===== config.mk =====
export PLATFORM = asap7
export DESIGN_NAME = sparc_exu_rrarb_n
export DESIGN_NICKNAME = d
export VERILOG_FILES = /design/src/rtl/sparc_exu_rrarb_n.sv
export SDC_FILE = /design/constraint.sdc
export NUM_CORES = 1
export LEC_CHECK = 0
export ABC_AREA = 1
export CAP_MARGIN = 20
export CORE_MARGIN = 1.5
export CORE_UTILIZATION = 51
export CORNER = TC
export CTS_BUF_LIST = BUFx4_ASAP7_75t_R
export DETAILED_ROUTE_END_ITERATION = 7
export DONT_BUFFER_PORTS = 1
export HOLD_SLACK_MARGIN = 2.0
export PLACE_DENSITY = 0.76
export SYNTH_ARGS = -nofsm -noshare
export SYNTH_HDL_FRONTEND = slang
export SYNTH_SLANG_ARGS = --single-unit

===== constraint.sdc =====
# times in ps, capacitances in fF
create_clock -name clk -period 1015 [get_ports clk]
set_input_delay 50.75 -clock clk [delete_from_list [all_inputs] [get_ports clk]]
set_output_delay 50.75 -clock clk [all_outputs]
set_load 2 [all_outputs]

===== src/rtl/sparc_exu_rrarb_n.sv =====
// Weighted round-robin arbiter with lock; combinational (zero-cycle) grant from state and req_vec.
// advance retires or extends the current grantee; no grant is held without a matching request.
module sparc_exu_rrarb_n #(
  parameter int N  = 4,
  parameter int CW = 2,
  localparam int IW = $clog2(N)
) (
  input  logic            clk,
  input  logic            arst_l,
  input  logic            se,
  input  logic [N-1:0]    req_vec,
  input  logic            advance,
  input  logic            lock,
  input  logic [N*CW-1:0] weight_vec,
  output logic [N-1:0]    grant_vec,
  output logic            grant_vld,
  output logic [IW-1:0]   grant_id
);

  logic [N-1:0]  park;
  logic          owner_vld;
  logic [IW-1:0] owner_id;
  logic [CW-1:0] cnt;

  logic [IW-1:0] park_idx;
  logic          owner_hit;
  logic          found;
  logic [IW-1:0] gnt_id;
  logic [CW-1:0] ecnt;
  logic [CW-1:0] wsel;

  logic unused_se;
  assign unused_se = se;

  always_comb begin
    park_idx = '0;
    for (int i = 0; i < N; i++) begin
      if (park[i]) park_idx = IW'(i);
    end
  end

  assign owner_hit = owner_vld & req_vec[owner_id];

  // Owner keeps the grant while it still requests; otherwise search circularly past the park holder.
  always_comb begin
    int            idx;
    logic [IW-1:0] idx_t;
    found  = 1'b0;
    gnt_id = '0;
    idx    = 0;
    idx_t  = '0;
    if (owner_hit) begin
      found  = 1'b1;
      gnt_id = owner_id;
    end else begin
      for (int k = 1; k <= N; k++) begin
        idx   = (int'(park_idx) + k) % N;
        idx_t = IW'(idx);
        if (!found && req_vec[idx_t]) begin
          found  = 1'b1;
          gnt_id = idx_t;
        end
      end
    end
  end

  assign grant_vld = found;
  assign grant_id  = gnt_id;
  assign grant_vec = found ? (N'(1) << gnt_id) : '0;

  assign wsel = weight_vec[int'(gnt_id)*CW +: CW];
  assign ecnt = (owner_vld && (gnt_id == owner_id)) ? cnt : '0;

  always_ff @(posedge clk or negedge arst_l) begin
    if (!arst_l) begin
      park      <= {1'b1, {(N-1){1'b0}}};
      owner_vld <= 1'b0;
      owner_id  <= '0;
      cnt       <= '0;
    end else if (advance && found) begin
      if (lock) begin
        owner_vld <= 1'b1;
        owner_id  <= gnt_id;
        cnt       <= ecnt;
      end else if (ecnt < wsel) begin
        owner_vld <= 1'b1;
        owner_id  <= gnt_id;
        cnt       <= ecnt + CW'(1);
      end else begin
        // Burst used up (or weight lowered below count): grantee drops to lowest priority.
        owner_vld <= 1'b0;
        cnt       <= '0;
        park      <= grant_vec;
      end
    end else if (owner_vld && !req_vec[owner_id]) begin
      owner_vld <= 1'b0;
      cnt       <= '0;
      park      <= N'(1) << owner_id;
    end
  end

endmodule


# Yosys cells after proc, flatten, opt, wreduce, memory -nomap -nowiden
# Cells that the tools add are included.
totals:
  output_inout_bits: 7
  in_bits: 17
  word_cells: 78
  register_bits: 9
op_classes:
  reduce_logical: 14
  n_addsub: 5
  bitwise: 1
  n_eq_ne: 3
  order_cmp: 6
  muxes: 42
  shifts: 3
op_table:
  columns: ["op", "n"]
  rows:
  - ["2-bit 2-to-1 mux", 14]
  - ["4-bit 2-to-1 mux", 5]
  - ["1-bit 2-to-1 mux", 18]
  - ["2-bit by 3-bit less-than comparator with 1-bit output, second input constant", 5]
  - ["1-bit binary-select mux with 2-bit select", 5]
  - ["8-bit by 4-bit indexed part select with 2-bit output", 1]
  - ["1-bit by 2-bit << shifter with 4-bit output, first input constant", 2]
  - ["2-bit by 1-bit adder with 2-bit output, second input constant", 3]
  - ["1-bit logical AND", 6]
  - ["2-bit adder, second input constant", 2]
  - ["1-bit logical NOT", 4]
  - ["2-bit inequality test, second input constant", 2]
  - ["2-bit nonzero test", 2]
  - ["3-bit AND reduction", 1]
  - ["2-bit equality test", 1]
  - ["2-bit less-than comparator", 1]
  - ["2-bit AND reduction", 1]
  - ["1-bit AND", 1]

# Longest topological paths before layout
logic_depth:
  depth_word: 27
  ltp_mapped: 19

# Worst setup path after synthesis
# OpenSTA, ideal clock, no wires.
synth_timing:
  path_type: "register -> register"
  startpoint: "register park[2]"
  endpoint: "register owner_id[0]"
  n_path_buf: 1
  path_slack_ps: 539.2
  arrival_ps: 447.5
  path_stages_with_launch: 19
  setup_ps: 28.2
  path_cell_list: "DFFASRHQNx1 INVx1 OAI21x1 BUFx6f NAND2x1 NAND2x1 NOR2x2 NAND2x2 NOR2x2 NOR2x1 OAI21x1 NOR2x1 NOR2x1 NAND3x2 OAI21x1 NOR2x1 OAI21x1 NAND2x1 OAI21x1"
synth_via:
  elab_chain_len: 25
  word_cells_on_any_way: 43
  cone_classes: "add/sub: 4; order compare: 1; eq/ne: 1; shift: 1; mux: 26; reduce/logical: 10"
synth_rtl:
  columns: ["item", "line", "source"]
  rows:
  - ["from (decl)", "20", "logic [N-1:0] park;"]
  - ["from (signal assigned)", "76", "park <= {1'b1, {(N-1){1'b0}}};"]
  - ["from (signal assigned)", "93", "park <= grant_vec;"]
  - ["from (signal assigned)", "98", "park <= N'(1) << owner_id;"]
  - ["2-bit 2-to-1 mux * (2 in series)", "38", "if (park[i]) park_idx = IW'(i);"]
  - ["2-bit by 1-bit adder with 2-bit output", "57", "idx = (int'(park_idx) + k) % N;"]
  - ["1-bit binary-select mux with 2-bit select", "59", "if (!found && req_vec[idx_t]) begin"]
  - ["1-bit 2-to-1 mux (not written as such)", "59", null]
  - ["1-bit 2-to-1 mux", "59", null]
  - ["1-bit 2-to-1 mux", "52", "if (owner_hit) begin"]
  - ["1-bit logical NOT", "59", null]
  - ["1-bit logical AND", "59", null]
  - ["[4 not listed]", null, null]
  - ["1-bit 2-to-1 mux", "59", null]
  - ["1-bit 2-to-1 mux", "52", null]
  - ["1-bit logical NOT", "59", null]
  - ["1-bit logical AND", "59", null]
  - ["2-bit 2-to-1 mux *", "59", null]
  - ["2-bit 2-to-1 mux *", "52", null]
  - ["via grant_id[0]", "17", "output logic [IW-1:0] grant_id"]
  - ["branches (longest 6 deep; another with 2-bit less-than comparator)", null, null]
  - ["to (signal assigned)", "83", "owner_id <= gnt_id;"]
  - ["to (signal assigned)", "87", "owner_id <= gnt_id;"]
  - ["to (decl)", "22", "logic [IW-1:0] owner_id;"]
# Mark *: on every way through the listed nets, which the timed path passes. The select of a mux whose other input is x is not followed.
# A chain may end at the register's enable or synchronous reset.

# Worst setup path after layout
layout_timing:
  startpoint: "register park[3]"
  endpoint: "register park[1]"
layout_via:
  elab_chain_len: 24
  word_cells_on_any_way: 47
  cone_classes: "add/sub: 4; order compare: 1; eq/ne: 3; shift: 2; mux: 27; reduce/logical: 10"
layout_rtl:
  columns: ["item", "line"]
  rows:
  - ["2-bit 2-to-1 mux *", "38"]
  - ["2-bit by 1-bit adder with 2-bit output", "57"]
  - ["1-bit binary-select mux with 2-bit select", "59"]
  - ["1-bit 2-to-1 mux (not written as such)", "59"]
  - ["1-bit 2-to-1 mux", "59"]
  - ["1-bit 2-to-1 mux", "52"]
  - ["1-bit logical NOT", "59"]
  - ["1-bit logical AND", "59"]
  - ["[4 not listed]", null]
  - ["1-bit 2-to-1 mux", "59"]
  - ["1-bit 2-to-1 mux", "52"]
  - ["1-bit logical NOT", "59"]
  - ["1-bit logical AND", "59"]
  - ["2-bit 2-to-1 mux *", "59"]
  - ["2-bit 2-to-1 mux *", "52"]
  - ["via grant_id[0]", "17"]
  - ["branches (longest 6 deep; another with 2-bit less-than comparator)", null]
# Marked as above.

==> flow_metrics.py <==
metrics = {
    "outcome": {
        "outcome": "finished, final reports clean",
    },
    "clock_tree": {
        "htreeDepth": 1,
        "clock_tree.buffer_depth": 2,
        "postCtsSetupBuffers": 0,
        "worstSkewPairLatency_ps": 46,
        "clkSlewWorstSetupHoldPaths_ps": 14,
        "clock_tree_from_tritoncts": "built",
        "clock_sink_count": 8,
        "clock_tree.root_cell": "BUFx4",
        "cts_buffer_count": 3,
    },
    "sta": {
        "clock_skew_ps": 1.88,
        "maxSlewHeadroom_pct": 61.4,
        "rsz0062_at_grt": "no",
        "slew_violations": 0,
        "fin_crit_ps": 540,
        "final-setup-viol-count": 0,
        "timing.setup.tns_ps": 0,
        "final_hold_viol_count": 0,
        "fmaxAchievable_ghz": 1.85,
        "timing_worst_slew_pin_value_ps": 124,
        "final_critical_path_setup_slack_ps": 475,
        "final_period_util_pct": 53.2,
    },
    "route": {
        "post_drt_wl_per_cell_microns": 1.61,
        "wl_m2_microns": 131,
        "drt_iter0_drc": 21,
        "detail_route.first_pass.iterations": 2,
        "total_via_count_after_detailed_routing": 1493,
        "route.detailed.drc": 0,
        "postRouteAntennaNets": 0,
        "mean_number_of_vias_per_cell": 6.33,
        "route.m3.wl_microns": 196,
        "wirelength_microns": 381,
        "detailroute.wirelength.m4_microns": 35,
    },
    "floorplan": {
        "initial_utilization_pct": 54.5,
        "die_h_microns": 9.30,
        "design.die.area_sq_um": 86.5,
        "coreArea_sq_um": 37.2,
        "die_x_microns": 9.30,
        "ios": 24,
        "core.rowCount": 22,
    },
    "critical_path": {
        "r2r_start": "park[3]",
        "worst_setup_path_startpoint": "park[3]",
        "critPathCaptureType": "flop",
        "crit_path_start_kind": "flop",
        "cp_data_required_time_ps": 1044,
        "cp_data_arrival_time_ps": 569,
        "worst-path-max-fanout": 11,
        "crit_end": "park[1]",
        "r2r_end": "park[1]",
        "worst_r2r_path_depth": 16,
        "timing_worst_setup_path_type": "reg2reg",
        "worst-r2r-setup-slack_ps": 475,
    },
    "layout": {
        "post_route_cells_drive_above_1_share_pct": 16.7,
        "most-common-layout-cells": "33 x NAND2x1, 25 x NOR2x1, 23 x OAI21x1",
        "antenna_cells_inserted": 0,
        "area.growth.synth_to_final_pct": 8.20,
        "layout.cells.most_common": "NAND2x1",
        "number_of_nets_in_the_layout": 211,
    },
    "synth": {
        "netlist_instances": 183,
        "synth.lib_cells_used.distinct": 25,
        "syn-cell-area_sq_um": 20.3,
        "yosys_register_bits": 8,
        "async_s_r_ff_share_synth_pct": 100,
        "syn_area_per_cell_sq_um": 0.111,
        "sequential_cell_area_fraction_in_the_yosys_report_pct": 15.0,
        "synthesis.yosys.warnings": 1,
        "postSynth.topFlopCell": "DFFASRHQNx1",
    },
    "placement": {
        "dp_hpwl_microns": 333,
        "place.port_buffers": 0,
        "gp_routability_congestion": 0.514,
        "dp_slack_ps": 470,
    },
    "run": {
        "max_cap_viol_count": 0,
    },
    "global_route": {
        "globalRouteOverflowTotal": 0,
        "global_route_wire_length_before_repair_microns": 641,
        "global_route.usage.total_pct": 5.58,
        "number_of_global_route_vias_before_repair": 1460,
        "grt_start_max_net_pins": 12,
    },
    "worst_hold_path": {
        "hold_path.class": "in2async",
    },
}
## stage by stage
stage	util (%)	instances	hold slack [ps]	cell area, sq um
final	58.9	236	17.1	21.9
after global routing	58.9	236	18.2	21.9
after CTS	58.7	235	2.04	21.9
after detailed placement	57.7	231	25.2	21.5
after global placement	57.7	231	25.1	21.5
after floorplan	-	190	24.1	20.6
## worst min-delay path by stage
stage / startpoint / to / slack (ps) / depth (start not counted)
final: arst_l / park[1] / 17 / 2
after global routing: arst_l / park[1] / 18 / 2
after CTS: arst_l / park[1] / 2 / 1
after detailed placement: arst_l / park[3] / 25 / 0
after global placement: arst_l / park[3] / 25 / 0
after floorplan: arst_l / park[3] / 24 / 0
## state kept, by name, indices dropped and copies added, names as in the netlist
register   flops
owner_vld      1
cnt            2
park           3
owner_id       2
## critical path, cell delays in order (launching register included)
cell,delay [ps]
DFFASRHQNx1,93
OAI21x1,70
NAND2x1,39
NAND2x1,19
NOR2x2,20
NAND2x2,13
NOR2x2,17
NOR2x1,17
OAI21x1,43
NOR2x1,23
NOR2x1,22
NAND3x2,21
OAI21x1,21
NOR2x1,17
OAI21x1,47
NAND3x1,19
NAND2x1,16
## timing repair
item                       4_1_cts  5_1_grt
hold buffers                     1        1
gates resized for setup          0        0
setup endpoints to repair        0        0
hold endpoints to repair         8        1
## synth_stat cells, types with 2 or more instances
cell type | number | area share (%)
OAI21x1 | 23 | 13
NAND2x1 | 33 | 14
NOR2x1 | 25 | 11
AND3x1 | 3 | 1.3
DFFASRHQNx1 | 8 | 15
NAND2x2 | 4 | 2.9
INVx1 | 21 | 4.5
AOI21x1 | 16 | 9.2
AO21x1 | 9 | 3.9
AND2x2 | 14 | 6.0
NAND3x1 | 7 | 5.5
INVx5 | 2 | 1.0
BUFx6f | 2 | 1.4
NOR2x2 | 3 | 2.2
NOR3x1 | 3 | 2.4
## logic make-up after synthesis
logic type / share of synthesized area (%)
xor gates and xnor gates: 0.791
other: 0.216
DFF: 15.0
AOI/OAI and AO/OA: 29.1
and+or+nand+nor: 47.2
buffers and inverters: 7.70
## routing by layer
layer | share of wire, % | vias up | GRT usage [%]
M7 | 0 | - | 0
M1 | - | 600 | -
M2 | 34 | 792 | 11.9
M6 | 0 | 0 | 0
M3 | 51 | 80 | 11.6
M5 | 4.7 | 0 | 1.64
M4 | 9.2 | 21 | 1.77
## cell type report
cell class | instances | area, sq um
well taps | 44 | 1.28
inverters | 24 | 1.18
repair buffers | 2 | 0.146
multi-input cells | 147 | 15.6
fillers | 216 | 15.3
tie cells | 8 | 0.350
flip-flops and latches | 8 | 3.03
clock buffers | 3 | 0.306
Power is left out: the tool's default activity adds up to more than one toggle a clock period on the data nets, which glitch-free logic cannot reach.
